The PDK used here is IHP SG13G2 with a modified .lib file: the timing, capacitance and power values were changed, while the .lef, .gds and wire RC files are unchanged. All results below are for the modified .lib, and differ from what the original PDK gives.

==> config.mk <==
export PLATFORM = ihp-sg13g2
export DESIGN_NAME = seq_divider_flat
export DESIGN_NICKNAME = d
export VERILOG_FILES = /design/src/rtl/seq_divider_if.sv /design/src/rtl/seq_divider.sv /design/src/flat_wrapper.sv
export SDC_FILE = /design/constraint.sdc
export NUM_CORES = 1
export LEC_CHECK = 0
export BUFFER_PORTS_ARGS = -buffer_cell sg13g2_buf_2
export CAP_MARGIN = 10
export CORE_ASPECT_RATIO = 0.6
export CORE_MARGIN = 24
export CORE_UTILIZATION = 40
export CTS_BUF_LIST = sg13g2_buf_2 sg13g2_buf_4 sg13g2_buf_8
export CTS_CLUSTER_DIAMETER = 200
export DETAILED_ROUTE_END_ITERATION = 16
export LIB_FILES = /design/modified/sg13g2_stdcell_typ_1p20V_25C.lib
export SYNTH_ARGS = -nofsm -noshare
export SYNTH_HDL_FRONTEND = slang
export SYNTH_SLANG_ARGS = --single-unit
==> constraint.sdc <==
create_clock -name CLK -period 1.3 [get_ports CLK]
set_input_delay 0.26 -clock CLK [delete_from_list [all_inputs] [get_ports CLK]]
set_output_delay 0.26 -clock CLK [all_outputs]
set_load 0.01 [all_outputs]
==> src/rtl/seq_divider_if.sv <==
// Request/result bundle for the shared sequential divider.
// The master drives operands and START; the slave returns the registered result and status.
interface seq_divider_if #(
  parameter int WIDTH = 8
);
  logic             START;
  logic             SGN;
  logic [WIDTH-1:0] A;
  logic [WIDTH-1:0] B;
  logic [WIDTH-1:0] Q;
  logic [WIDTH-1:0] R;
  logic             BUSY;
  logic             DONE;
  logic             DZ;
  logic             OVF;

  modport master (
    output START, SGN, A, B,
    input  Q, R, BUSY, DONE, DZ, OVF
  );

  modport slave (
    input  START, SGN, A, B,
    output Q, R, BUSY, DONE, DZ, OVF
  );
endinterface

==> src/rtl/seq_divider.sv <==
// Multi-cycle restoring divider: one quotient bit per clock, signed/unsigned per operation.
// Magnitudes are divided unsigned, then a FIX cycle restores signs and flags overflow.
module seq_divider #(
  parameter int WIDTH = 8
) (
  input  logic         CLK,
  input  logic         RST_N,
  seq_divider_if.slave bus
);

  localparam int CW = $clog2(WIDTH);
  localparam logic [WIDTH-1:0] ONE_W = WIDTH'(1);

  typedef enum logic [1:0] {
    IDLE,
    ITER,
    FIX
  } state_t;

  state_t           state_q, state_d;
  logic             sgn_q, sgn_d;
  logic             a_neg_q, a_neg_d;
  logic             b_neg_q, b_neg_d;
  logic [WIDTH-1:0] dvd_q, dvd_d;   // dividend magnitude, shifts into quotient
  logic [WIDTH-1:0] dvs_q, dvs_d;   // divisor magnitude
  logic [WIDTH-1:0] p_q, p_d;       // partial remainder
  logic [CW-1:0]    cnt_q, cnt_d;
  logic [WIDTH-1:0] q_q, q_d;
  logic [WIDTH-1:0] r_q, r_d;
  logic             busy_q, busy_d;
  logic             done_q, done_d;
  logic             dz_q, dz_d;
  logic             ovf_q, ovf_d;

  logic [WIDTH:0]   p_sh;
  logic [WIDTH-1:0] t_diff;
  logic             carry;
  logic             no_borrow;

  function automatic logic [WIDTH-1:0] neg(input logic [WIDTH-1:0] x);
    return ~x + ONE_W;
  endfunction

  always_comb begin
    // NOTE: every variable gets a default before the case so no path leaves it unassigned (no latch).
    state_d = state_q;
    sgn_d   = sgn_q;
    a_neg_d = a_neg_q;
    b_neg_d = b_neg_q;
    dvd_d   = dvd_q;
    dvs_d   = dvs_q;
    p_d     = p_q;
    cnt_d   = cnt_q;
    q_d     = q_q;
    r_d     = r_q;
    busy_d  = busy_q;
    done_d  = 1'b0;
    dz_d    = dz_q;
    ovf_d   = ovf_q;

    // P can exceed WIDTH bits after the shift, so its top bit also counts as "no borrow".
    p_sh             = {p_q, dvd_q[WIDTH-1]};
    {carry, t_diff}  = {1'b0, p_sh[WIDTH-1:0]} + {1'b0, ~dvs_q} + {{WIDTH{1'b0}}, 1'b1};
    no_borrow        = p_sh[WIDTH] | carry;

    unique case (state_q)
      IDLE: begin
        if (bus.START) begin
          sgn_d = bus.SGN;
          dz_d  = 1'b0;
          ovf_d = 1'b0;
          if (bus.B == '0) begin
            q_d    = '1;
            r_d    = bus.A;
            dz_d   = 1'b1;
            done_d = 1'b1;
          end else begin
            a_neg_d = bus.SGN & bus.A[WIDTH-1];
            b_neg_d = bus.SGN & bus.B[WIDTH-1];
            dvd_d   = a_neg_d ? neg(bus.A) : bus.A;
            dvs_d   = b_neg_d ? neg(bus.B) : bus.B;
            p_d     = '0;
            cnt_d   = '0;
            busy_d  = 1'b1;
            state_d = ITER;
          end
        end
      end

      ITER: begin
        p_d   = no_borrow ? t_diff : p_sh[WIDTH-1:0];
        dvd_d = {dvd_q[WIDTH-2:0], no_borrow};
        cnt_d = cnt_q + CW'(1);
        if (cnt_q == CW'(WIDTH - 1)) begin
          state_d = FIX;
        end
      end

      FIX: begin
        // Only -min / -1 yields a magnitude that cannot be represented with positive sign.
        q_d     = (sgn_q & (a_neg_q ^ b_neg_q)) ? neg(dvd_q) : dvd_q;
        r_d     = (sgn_q & a_neg_q) ? neg(p_q) : p_q;
        ovf_d   = sgn_q & a_neg_q & b_neg_q & dvd_q[WIDTH-1];
        done_d  = 1'b1;
        busy_d  = 1'b0;
        state_d = IDLE;
      end

      default: state_d = IDLE;
    endcase
  end

  // NOTE: state registers use non-blocking assignments so all flops update from pre-edge values.
  always_ff @(posedge CLK or negedge RST_N) begin
    if (!RST_N) begin
      state_q <= IDLE;
      sgn_q   <= 1'b0;
      a_neg_q <= 1'b0;
      b_neg_q <= 1'b0;
      dvd_q   <= '0;
      dvs_q   <= '0;
      p_q     <= '0;
      cnt_q   <= '0;
      q_q     <= '0;
      r_q     <= '0;
      busy_q  <= 1'b0;
      done_q  <= 1'b0;
      dz_q    <= 1'b0;
      ovf_q   <= 1'b0;
    end else begin
      state_q <= state_d;
      sgn_q   <= sgn_d;
      a_neg_q <= a_neg_d;
      b_neg_q <= b_neg_d;
      dvd_q   <= dvd_d;
      dvs_q   <= dvs_d;
      p_q     <= p_d;
      cnt_q   <= cnt_d;
      q_q     <= q_d;
      r_q     <= r_d;
      busy_q  <= busy_d;
      done_q  <= done_d;
      dz_q    <= dz_d;
      ovf_q   <= ovf_d;
    end
  end

  assign bus.Q    = q_q;
  assign bus.R    = r_q;
  assign bus.BUSY = busy_q;
  assign bus.DONE = done_q;
  assign bus.DZ   = dz_q;
  assign bus.OVF  = ovf_q;

endmodule
==> src/flat_wrapper.sv <==
// flat-port wrapper written by rule: the top's interface ports become plain ports
module seq_divider_flat 
#(
  parameter int WIDTH = 8
)
  (CLK, RST_N, bus_START, bus_SGN, bus_A, bus_B, bus_Q, bus_R, bus_BUSY, bus_DONE, bus_DZ, bus_OVF);
  seq_divider_if #(.WIDTH(WIDTH)) bus_i ();
  input  logic CLK;
  input  logic RST_N;
  input wire logic [$bits(bus_i.START)-1:0] bus_START;
  input wire logic [$bits(bus_i.SGN)-1:0] bus_SGN;
  input wire logic [$bits(bus_i.A)-1:0] bus_A;
  input wire logic [$bits(bus_i.B)-1:0] bus_B;
  output wire logic [$bits(bus_i.Q)-1:0] bus_Q;
  output wire logic [$bits(bus_i.R)-1:0] bus_R;
  output wire logic [$bits(bus_i.BUSY)-1:0] bus_BUSY;
  output wire logic [$bits(bus_i.DONE)-1:0] bus_DONE;
  output wire logic [$bits(bus_i.DZ)-1:0] bus_DZ;
  output wire logic [$bits(bus_i.OVF)-1:0] bus_OVF;
  assign bus_i.START = bus_START;
  assign bus_i.SGN = bus_SGN;
  assign bus_i.A = bus_A;
  assign bus_i.B = bus_B;
  assign bus_Q = bus_i.Q;
  assign bus_R = bus_i.R;
  assign bus_BUSY = bus_i.BUSY;
  assign bus_DONE = bus_i.DONE;
  assign bus_DZ = bus_i.DZ;
  assign bus_OVF = bus_i.OVF;
  seq_divider #(.WIDTH(WIDTH)) u_core (.CLK(CLK), .RST_N(RST_N), .bus(bus_i));
endmodule
==> ihp-sg13g2_excerpts/config.mk <==
# From ihp-sg13g2/config.mk (excerpt)
# The design's config.mk overrides what is set with ?=.
export DONT_USE_CELLS += \
sg13g2_lgcp_1 \
sg13g2_sighold \
sg13g2_slgcp_1 \
sg13g2_dfrbp_2
export CORE_MARGIN ?= 17.5
export PLACE_DENSITY ?= 0.65
export MIN_ROUTING_LAYER    ?= Metal2
export MAX_ROUTING_LAYER    ?= Metal5
==> ihp-sg13g2_excerpts/tech.lef <==
# From ihp-sg13g2/lef/sg13g2_tech.lef (excerpt)
LAYER Metal2
  TYPE ROUTING ;
  DIRECTION VERTICAL ;
  PITCH 0.48 ;
  WIDTH 0.20 ;
END Metal2
LAYER Metal3
  TYPE ROUTING ;
  DIRECTION HORIZONTAL ;
  PITCH 0.42 ;
  WIDTH 0.20 ;
END Metal3
LAYER Metal4
  TYPE ROUTING ;
  DIRECTION VERTICAL ;
  PITCH 0.48 ;
  WIDTH 0.20 ;
END Metal4
LAYER Metal5
  TYPE ROUTING ;
  DIRECTION HORIZONTAL ;
  PITCH 0.42 ;
  WIDTH 0.20 ;
END Metal5
# From ihp-sg13g2/lef/sg13g2_stdcell.lef (excerpt)
SITE CoreSite
  CLASS CORE ;
  SIZE 0.48 BY 3.78 ;
END CoreSite
==> ihp-sg13g2_excerpts/setRC.tcl <==
# From ihp-sg13g2/setRC.tcl (excerpt)
# Resistance in kohm and capacitance in pF, per um of wire. Final timing uses extracted values instead.
set_layer_rc -layer Metal2 -resistance 2.53519E-03 -capacitance 1.69121E-04
set_layer_rc -layer Metal3 -resistance 1.54329E-03 -capacitance 1.82832E-04
set_layer_rc -layer Metal4 -resistance 6.31424E-04 -capacitance 1.66454E-04
set_layer_rc -layer Metal5 -resistance 6.84051E-04 -capacitance 8.57431E-05
set_wire_rc -signal -resistance 2.07259E-03 -capacitance 1.73072E-04
set_wire_rc -clock -resistance 2.48603E-03 -capacitance 1.44812E-04
==> ihp-sg13g2_excerpts/modified/cells.lib <==
/* Modified .lib (not the original IHP SG13G2 values) */
/* An excerpt, not the whole library; the values are the modified ones that the flow read. Cells:
   for some kinds of gate, the type with the most total area after synthesis. Some cells of the
   worst setup path after layout are included. Some of that path's arcs have their delay table, with
   only the index points near the path's slews and loads. Of an arc's conditions, only those that
   set its delay on the path are kept. The other tables are samples, cut to their first index
   points. Other cells, attributes and tables are omitted. */
/* /design/modified/sg13g2_stdcell_typ_1p20V_25C.lib (modified) */
library (sg13g2_stdcell_typ_1p20V_25C) {
  delay_model : table_lookup;
  capacitive_load_unit (1,pf);
  leakage_power_unit : "1pW";
  time_unit : "1ns";
  voltage_unit : "1V";
  nom_voltage : 1.2;
  power_lut_template (POWER_7x7ds1) {
    variable_1 : input_transition_time;
    variable_2 : total_output_net_capacitance;
  }
  lu_table_template (TIMING_DELAY_7x7ds1) {
    variable_1 : input_net_transition;
    variable_2 : total_output_net_capacitance;
  }
  power_lut_template (passive_POWER_7x1ds1) {
    variable_1 : input_transition_time;
  }
  cell (sg13g2_a21oi_1) {
    area : 9.072;
    cell_leakage_power : 107.608;
    pin (Y) {
      direction : "output";
      function : "!((A1*A2)+B1)";
      timing () {
        related_pin : "B1";
        timing_sense : negative_unate;
        timing_type : combinational;
        when : "(A1 * !A2)";
        cell_rise (TIMING_DELAY_7x7ds1) {
          index_1 ("0.0186, 0.0966");
          index_2 ("0.001, 0.0234, 0.039");
          values ( \
            "0.0354014, 0.142306, 0.214768", \
            "0.0571794, 0.170495, 0.243156" \
          );
        }
      }
      internal_power () {
        related_pin : "B1";
        rise_power (POWER_7x7ds1) {
          index_1 ("0.0186, 0.0966");
          index_2 ("0.001, 0.0234");
          values ( \
            "0.00231502, 0.00277691", \
            "0.00225366, 0.00252001" \
          );
        }
      }
    }
    pin (A1) {
      direction : "input";
      capacitance : 0.00325503;
    }
    pin (A2) {
      direction : "input";
      capacitance : 0.00329345;
    }
    pin (B1) {
      direction : "input";
      capacitance : 0.00310855;
    }
  }
  cell (sg13g2_and2_1) {
    area : 9.072;
    cell_leakage_power : 159.628;
    pin (X) {
      direction : "output";
      function : "(A*B)";
    }
    pin (A) {
      direction : "input";
      capacitance : 0.00249171;
    }
    pin (B) {
      direction : "input";
      capacitance : 0.0024854;
    }
  }
  cell (sg13g2_and4_1) {
    area : 14.5152;
    pin (X) {
      direction : "output";
      function : "(A*B*C*D)";
      timing () {
        related_pin : "D";
        timing_sense : positive_unate;
        timing_type : combinational;
        cell_rise (TIMING_DELAY_7x7ds1) {
          index_1 ("0.0966, 0.174");
          index_2 ("0.001, 0.0234, 0.039");
          values ( \
            "0.103924, 0.155526, 0.183674", \
            "0.116651, 0.168902, 0.197043" \
          );
        }
      }
    }
    pin (A) {
      direction : "input";
      capacitance : 0.00232237;
    }
    pin (B) {
      direction : "input";
      capacitance : 0.00244587;
    }
    pin (C) {
      direction : "input";
      capacitance : 0.00244137;
    }
    pin (D) {
      direction : "input";
      capacitance : 0.00244917;
    }
  }
  cell (sg13g2_buf_1) {
    area : 7.2576;
    cell_leakage_power : 76.1187;
    pin (X) {
      direction : "output";
      function : "A";
    }
    pin (A) {
      direction : "input";
      capacitance : 0.00217285;
    }
  }
  cell (sg13g2_buf_2) {
    area : 9.072;
    pin (X) {
      direction : "output";
      function : "A";
      timing () {
        related_pin : "A";
        timing_sense : positive_unate;
        timing_type : combinational;
        cell_fall (TIMING_DELAY_7x7ds1) {
          index_1 ("0.0186, 0.0966");
          index_2 ("0.001, 0.0468");
          values ( \
            "0.0366286, 0.0735408", \
            "0.0583972, 0.0960894" \
          );
        }
      }
    }
    pin (A) {
      direction : "input";
      capacitance : 0.00251449;
    }
  }
  cell (sg13g2_dfrbpq_1) {
    area : 48.9888;
    cell_leakage_power : 321.625;
    pin (Q) {
      direction : "output";
      function : "IQ";
      timing () {
        related_pin : "CLK";
        timing_sense : non_unate;
        timing_type : rising_edge;
        cell_rise (TIMING_DELAY_7x7ds1) {
          index_1 ("0.0186, 0.0966, 0.174");
          index_2 ("0.001, 0.0234, 0.039");
          values ( \
            "0.12505, 0.177245, 0.211898", \
            "0.155106, 0.207762, 0.242507", \
            "0.175642, 0.2282, 0.262937" \
          );
        }
      }
    }
    pin (CLK) {
      direction : "input";
      capacitance : 0.00279738;
      internal_power () {
        rise_power (passive_POWER_7x1ds1) {
          index_1 ("0.0186, 0.0966");
          values ( \
            "0.00916884, 0.00884821" \
          );
        }
      }
    }
    pin (D) {
      direction : "input";
      capacitance : 0.00143382;
    }
    pin (RESET_B) {
      direction : "input";
      capacitance : 0.00513753;
    }
    ff (IQ,IQN) {
      clear : "RESET_B'";
      clocked_on : "CLK";
      next_state : "D";
    }
  }
  cell (sg13g2_inv_1) {
    area : 5.4432;
    cell_leakage_power : 49.7725;
    pin (Y) {
      direction : "output";
      function : "!(A)";
      timing () {
        related_pin : "A";
        timing_sense : negative_unate;
        timing_type : combinational;
        cell_rise (TIMING_DELAY_7x7ds1) {
          index_1 ("0.0186, 0.0966");
          index_2 ("0.001, 0.0234");
          values ( \
            "0.0176856, 0.0730113", \
            "0.0342567, 0.109546" \
          );
        }
      }
    }
    pin (A) {
      direction : "input";
      capacitance : 0.00324022;
    }
  }
  cell (sg13g2_mux2_1) {
    area : 18.144;
    cell_leakage_power : 182.291;
    pin (X) {
      direction : "output";
      function : "(!S*A0)+(S*A1)";
      timing () {
        related_pin : "A0";
        timing_sense : positive_unate;
        timing_type : combinational;
        cell_rise (TIMING_DELAY_7x7ds1) {
          index_1 ("0.0186, 0.0966, 0.174");
          index_2 ("0.001, 0.0234, 0.039");
          values ( \
            "0.0754296, 0.142855, 0.185236", \
            "0.109336, 0.177079, 0.219553", \
            "0.13241, 0.201005, 0.243615" \
          );
        }
      }
    }
    pin (A0) {
      direction : "input";
      capacitance : 0.0025303;
    }
    pin (A1) {
      direction : "input";
      capacitance : 0.002625;
    }
    pin (S) {
      direction : "input";
      capacitance : 0.00459578;
    }
  }
  cell (sg13g2_nand2_1) {
    area : 7.2576;
    cell_leakage_power : 89.3702;
    pin (Y) {
      direction : "output";
      function : "!(A*B)";
    }
    pin (A) {
      direction : "input";
      capacitance : 0.00317452;
    }
    pin (B) {
      direction : "input";
      capacitance : 0.00327593;
    }
  }
  cell (sg13g2_nand2b_1) {
    area : 9.072;
    pin (Y) {
      direction : "output";
      function : "!(!A_N*B)";
      timing () {
        related_pin : "B";
        timing_sense : negative_unate;
        timing_type : combinational;
        cell_fall (TIMING_DELAY_7x7ds1) {
          index_1 ("0.0186, 0.0966");
          index_2 ("0.001, 0.0234");
          values ( \
            "0.0405053, 0.141781", \
            "0.0654509, 0.179724" \
          );
        }
      }
    }
    pin (A_N) {
      direction : "input";
      capacitance : 0.0024664;
    }
    pin (B) {
      direction : "input";
      capacitance : 0.00332791;
    }
  }
  cell (sg13g2_nor2_1) {
    area : 7.2576;
    cell_leakage_power : 96.1913;
    pin (Y) {
      direction : "output";
      function : "!(A+B)";
      timing () {
        related_pin : "A";
        timing_sense : negative_unate;
        timing_type : combinational;
        cell_fall (TIMING_DELAY_7x7ds1) {
          index_1 ("0.0186, 0.0966, 0.174");
          index_2 ("0.001, 0.0234");
          values ( \
            "0.0150882, 0.0459957", \
            "0.030862, 0.0739482", \
            "0.0399077, 0.095187" \
          );
        }
      }
    }
    pin (A) {
      direction : "input";
      capacitance : 0.00395288;
    }
    pin (B) {
      direction : "input";
      capacitance : 0.00379478;
    }
  }
  cell (sg13g2_o21ai_1) {
    area : 9.072;
    cell_leakage_power : 83.5824;
    pin (Y) {
      direction : "output";
      function : "!((A1+A2)*B1)";
      timing () {
        related_pin : "A2";
        timing_sense : negative_unate;
        timing_type : combinational;
        cell_fall (TIMING_DELAY_7x7ds1) {
          index_1 ("0.0186, 0.0966");
          index_2 ("0.001, 0.0234, 0.039");
          values ( \
            "0.0306715, 0.104265, 0.154331", \
            "0.0488012, 0.131618, 0.18233" \
          );
        }
      }
      internal_power () {
        related_pin : "B1";
        rise_power (POWER_7x7ds1) {
          index_1 ("0.0186, 0.0966");
          index_2 ("0.001, 0.0234, 0.039");
          values ( \
            "0.00177792, 0.00231708, 0.00230907", \
            "0.00161691, 0.00206929, 0.0021102" \
          );
        }
      }
    }
    pin (A1) {
      direction : "input";
      capacitance : 0.00404586;
    }
    pin (A2) {
      direction : "input";
      capacitance : 0.00400872;
    }
    pin (B1) {
      direction : "input";
      capacitance : 0.00385156;
    }
  }
  cell (sg13g2_or4_1) {
    area : 14.5152;
    cell_leakage_power : 130.314;
    pin (X) {
      direction : "output";
      function : "(A+B+C+D)";
      timing () {
        related_pin : "A";
        timing_sense : positive_unate;
        timing_type : combinational;
        cell_rise (TIMING_DELAY_7x7ds1) {
          index_1 ("0.0186, 0.0966, 0.174");
          index_2 ("0.001, 0.0234");
          values ( \
            "0.0506625, 0.102893", \
            "0.0829725, 0.135089", \
            "0.105299, 0.158341" \
          );
        }
      }
    }
    pin (A) {
      direction : "input";
      capacitance : 0.00289839;
    }
    pin (B) {
      direction : "input";
      capacitance : 0.00279681;
    }
    pin (C) {
      direction : "input";
      capacitance : 0.00276012;
    }
    pin (D) {
      direction : "input";
      capacitance : 0.00266816;
    }
  }
  cell (sg13g2_xnor2_1) {
    area : 14.5152;
    cell_leakage_power : 202.558;
    pin (Y) {
      direction : "output";
      function : "!(A^B)";
      timing () {
        related_pin : "A";
        timing_sense : non_unate;
        timing_type : combinational;
        cell_rise (TIMING_DELAY_7x7ds1) {
          index_1 ("0.0186, 0.0966, 0.174");
          index_2 ("0.001, 0.0234");
          values ( \
            "0.0549401, 0.188279", \
            "0.0827572, 0.220769", \
            "0.100038, 0.248831" \
          );
        }
      }
    }
    pin (A) {
      direction : "input";
      capacitance : 0.00483474;
    }
    pin (B) {
      direction : "input";
      capacitance : 0.00437595;
    }
  }
}
# results with the modified .lib
The excerpt's cells in the synthesized netlist
Instances and area
  dfrbpq_1: count 52, area of all instances 2547.4 um^2
  o21ai_1: count 47, area of all instances 426.4 um^2
  a21oi_1: count 36, area of all instances 326.6 um^2
  xnor2_1: count 20, area of all instances 290.3 um^2
  nand2_1: count 37, area of all instances 268.5 um^2
  nor2_1: count 36, area of all instances 261.3 um^2
  mux2_1: count 11, area of all instances 199.6 um^2
  and2_1: count 15, area of all instances 136.1 um^2
  nand2b_1: count 12, area of all instances 108.9 um^2
  buf_1: count 12, area of all instances 87.1 um^2
  inv_1: count 15, area of all instances 81.6 um^2
  buf_2: count 5, area of all instances 45.4 um^2
  and4_1: count 2, area of all instances 29.0 um^2
  or4_1: count 1, area of all instances 14.5 um^2
  types not in the excerpt (16): count 82, area of all instances 936.0 um^2
  total: count 383, area of all instances 5758.6 um^2

Worst setup path after layout, arc by arc
With extracted wires. A load is pins plus wire; the timer also models wire resistance, so a delay can differ from the table's value at that load.
Launch
  path kind: input-to-reg
  arrival at the input port: 0.2600 ns
Arcs
  buf_2: pins A -> X, edge in and out fall -> fall, input wire delay 0.0000 ns, input slew 0.0001 ns, load capacitance 0.0224 pF, arc delay 0.0485 ns
  nor4_1: pins A -> Y, edge in and out fall -> rise, input wire delay 0.0003 ns, input slew 0.0274 ns, load capacitance 0.0095 pF, arc delay 0.1322 ns
  and4_1: pins D -> X, edge in and out rise -> rise, input wire delay 0.0001 ns, input slew 0.1266 ns, load capacitance 0.0173 pF, arc delay 0.1465 ns
  nand2b_1: pins B -> Y, edge in and out rise -> fall, input wire delay 0.0002 ns, input slew 0.0578 ns, load capacitance 0.0077 pF, arc delay 0.0855 ns
  nand3b_1: pins C -> Y, edge in and out fall -> rise, input wire delay 0.0000 ns, input slew 0.0640 ns, load capacitance 0.0193 pF, arc delay 0.1157 ns
  buf_1: pins A -> X, edge in and out rise -> rise, input wire delay 0.0003 ns, input slew 0.1079 ns, load capacitance 0.0320 pF, arc delay 0.1056 ns
  buf_1: pins A -> X, edge in and out rise -> rise, input wire delay 0.0003 ns, input slew 0.0817 ns, load capacitance 0.0406 pF, arc delay 0.1142 ns
  nor2_1: pins A -> Y, edge in and out rise -> fall, input wire delay 0.0006 ns, input slew 0.1024 ns, load capacitance 0.0049 pF, arc delay 0.0392 ns
  a21oi_1: pins B1 -> Y, edge in and out fall -> rise, input wire delay 0.0000 ns, input slew 0.0246 ns, load capacitance 0.0063 pF, arc delay 0.0624 ns
  o21ai_1: pins A2 -> Y, edge in and out rise -> fall, input wire delay 0.0001 ns, input slew 0.0641 ns, load capacitance 0.0036 pF, arc delay 0.0505 ns
At the end point
  data arrival time: 1.1624 ns
  required time: 1.3049 ns
  setup slack: 0.1425 ns

# results with the modified .lib
==> impl_metrics.ini <==
[outcome]
status = completed

[worst_setup_path]
reg2reg_to = u_core.p_q[0]$_DFFE_PN0P_
endpoint_kind = flip-flop
r2r_cells = 8
crit_fanout = 8
crit_path_start_kind = input pin
required_ps = 1300
cp_data_arrival_time_ps = 1160
crit_type = input pin to flip-flop
r2r-start = u_core.dvd_q[7]$_DFFE_PN0P_
ff2ff_setup_slack_ps = 210

[routing]
wire_per_inst_um = 26.6
wl_um = 12200
vias_per_cell = 6.39
drc_errors = 0
dr.pass1.iters = 4
via_count = 2933
antenna_left = 0
first_iter_violations = 190

[timing]
min_period_ps = 1160
worst_pin_slew_ps = 201
relSlewSlack_pct = 92.0
drv_slew = 0
finalHoldViolCount = 0
fin_crit_sh_pct = 89.0
finClkSkew_ps = 2.18
setup_ws_ps = 142
holdWs_ps = 224
setup_viol = 0
drv_fanout = 0
tns_ps = 0
rsz0062_at_grt = no
max_freq_ghz = 0.864

[floorplanning]
dieArea_um2 = 28600
taps = 0
start_util_pct = 42.9
pin_count = 40
rows = 23
die_h_um = 141
fp.dieW_um = 203
coreArea_um2 = 13400

[place]
port_buffers = 39
placed_cells = 446
hpwl_um = 9990
dp_slack_ps = 50.1
place_area_um2 = 6260
place_congestion = 0.501

[cts]
htreeDepth = 3
cts_setup_buffers = 0
cts_buffers = 9
clk-insertion-delay-late_ps = 100
clkSinkCount = 52
cts.clk_slew.worst_paths_ps = 20
cts_resized = 0
clock-root-buffer = buf_8
cts_hold_buffers = 0
cts_tree = done
clock_path_buffers = 2

[final_layout]
mostFrequentLayoutCells = 52 x dfrbpq_1, 47 x o21ai_1, 40 x buf_2, 40 x buf_1, 37 x nand2_1
drive_above_1_share_pct = 11.5
design_area_um2 = 6490
areaGrowthSynthToFinish_pct = 12.7
diodes = 0
final_common_cell = dfrbpq_1
fin_cells = 459
utilization_pct = 48.3
fin_nets = 477

[power]
peakVddDrop_v = 0.0166
p_per_area_nw_per_um2 = 1060
p_total_mw = 6.88
leakagePower_nw = 519

[hold_path]
min_from = u_core.bus.Q[5]$_DFFE_PN0P_
hold_class = flip-flop to flip-flop
whs_endpoint = u_core.bus.Q[5]$_DFFE_PN0P_
whs_path_depth = 2

[logic_synthesis]
synth_nets = 403
yosys_warnings = 1
syn_area_um2 = 5760
synth_cells = 383
yosys_register_bits = 52
yosysSeqAreaShare_pct = 44.2
avgSynthCellArea_um2 = 15.0
ys_types = 30

[global_routing]
grt-ovfl-total = 0
track_usage_pct = 5.89
grt_max_degree = 9
grt_pass1_vias = 3027
grt_pass1_wl_um = 19300
grt_antenna_before_repair = 0

[run]
drv_cap = 0
## cell usage after synthesis
master,count,area (µm²)
a21o_1,7,88.9
a21oi_1,36,327
a21oi_2,1,14.5
a22oi_1,7,75.9
and2_1,15,136
and3_1,2,25.4
and4_1,2,29.0
buf_1,12,87.1
buf_16,1,45.4
buf_2,5,45.4
dfrbpq_1,52,2550
inv_1,15,81.6
mux2_1,11,200
nand2_1,37,269
nand2b_1,12,109
nand2b_2,1,14.5
nand3_1,16,145
nand3b_1,3,38.1
nand4_1,2,21.8
nor2_1,36,261
nor2_2,1,10.9
nor2b_1,12,109
nor3_1,9,81.6
nor4_1,5,54.4
o21ai_1,47,426
or2_1,1,9.07
or3_1,1,12.7
or4_1,1,14.5
xnor2_1,20,290
xor2_1,13,189
## cell type report
class                           instances  area, µm²
Timing Repair Buffer                   81        677
Clock buffer                            9        212
Clock inverter                          4       21.8
Inverter                               15       81.6
Multi-Input combinational cell        298       2950
Sequential cell                        52       2550
Fill cell                             809       6950
## sequential cells by signal, indices dropped and copies added (netlist names), 2 cells and up
register	cells
u_core.bus.Q	8
u_core.state_q	2
u_core.p_q	8
u_core.bus.R	8
u_core.dvs_q	8
u_core.cnt_q	3
u_core.dvd_q	8
## how the worst max path moves through the flow
stage | start | to | slack, ps | cells past startpoint
floorplan | bus_B[0] | u_core.dvd_q[0]$_DFFE_PN0P_ | 230 | 7
global placement | bus_B[0] | u_core.dvd_q[4]$_DFFE_PN0P_ | 120 | 10
detailed placement | bus_B[0] | u_core.dvd_q[1]$_DFFE_PN0P_ | 50 | 9
CTS | bus_B[0] | u_core.dvd_q[3]$_DFFE_PN0P_ | 160 | 9
global route | bus_B[0] | u_core.dvd_q[3]$_DFFE_PN0P_ | 60 | 9
finish | bus_B[0] | u_core.dvd_q[3]$_DFFE_PN0P_ | 140 | 10
## per-layer routing
| layer | global-route usage [%] | wire length [µm] | part of all wire [%] | vias to the layer above |
|---|---|---|---|---|
| Metal5 | 0 | 0 | 0 | - |
| Metal4 | 0.0627 | 312 | 2.6 | 0 |
| Metal3 | 11.7 | 6860 | 56 | 84 |
| Metal2 | 11.7 | 5020 | 41 | 1352 |
| Metal1 | - | - | - | 1497 |
## report_power, final
group / switching (mW) / internal, mW
sequential: 0.419 / 2.58
combinational: 1.59 / 1.33
clock: 0.404 / 0.551
## kinds of logic (layout without fill, tap and decap cells)
| logic type | count (synthesis) | in the layout | share of synthesized area [%] |
|---|---|---|---|
| compound gates | 98 | 98 | 16.2 |
| xor+xnor | 33 | 33 | 8.32 |
| buf+inv | 33 | 109 | 4.51 |
| flops | 52 | 52 | 44.2 |
| mux | 11 | 11 | 3.47 |
| simple gates | 156 | 156 | 23.3 |
## critical path, stage by stage
cell,delay (ps)
buf_2,50
nor4_1,130
and4_1,150
nand2b_1,90
nand3b_1,120
buf_1,110
buf_1,110
nor2_1,40
a21oi_1,60
o21ai_1,50
(Power assumes the default switching activity.)
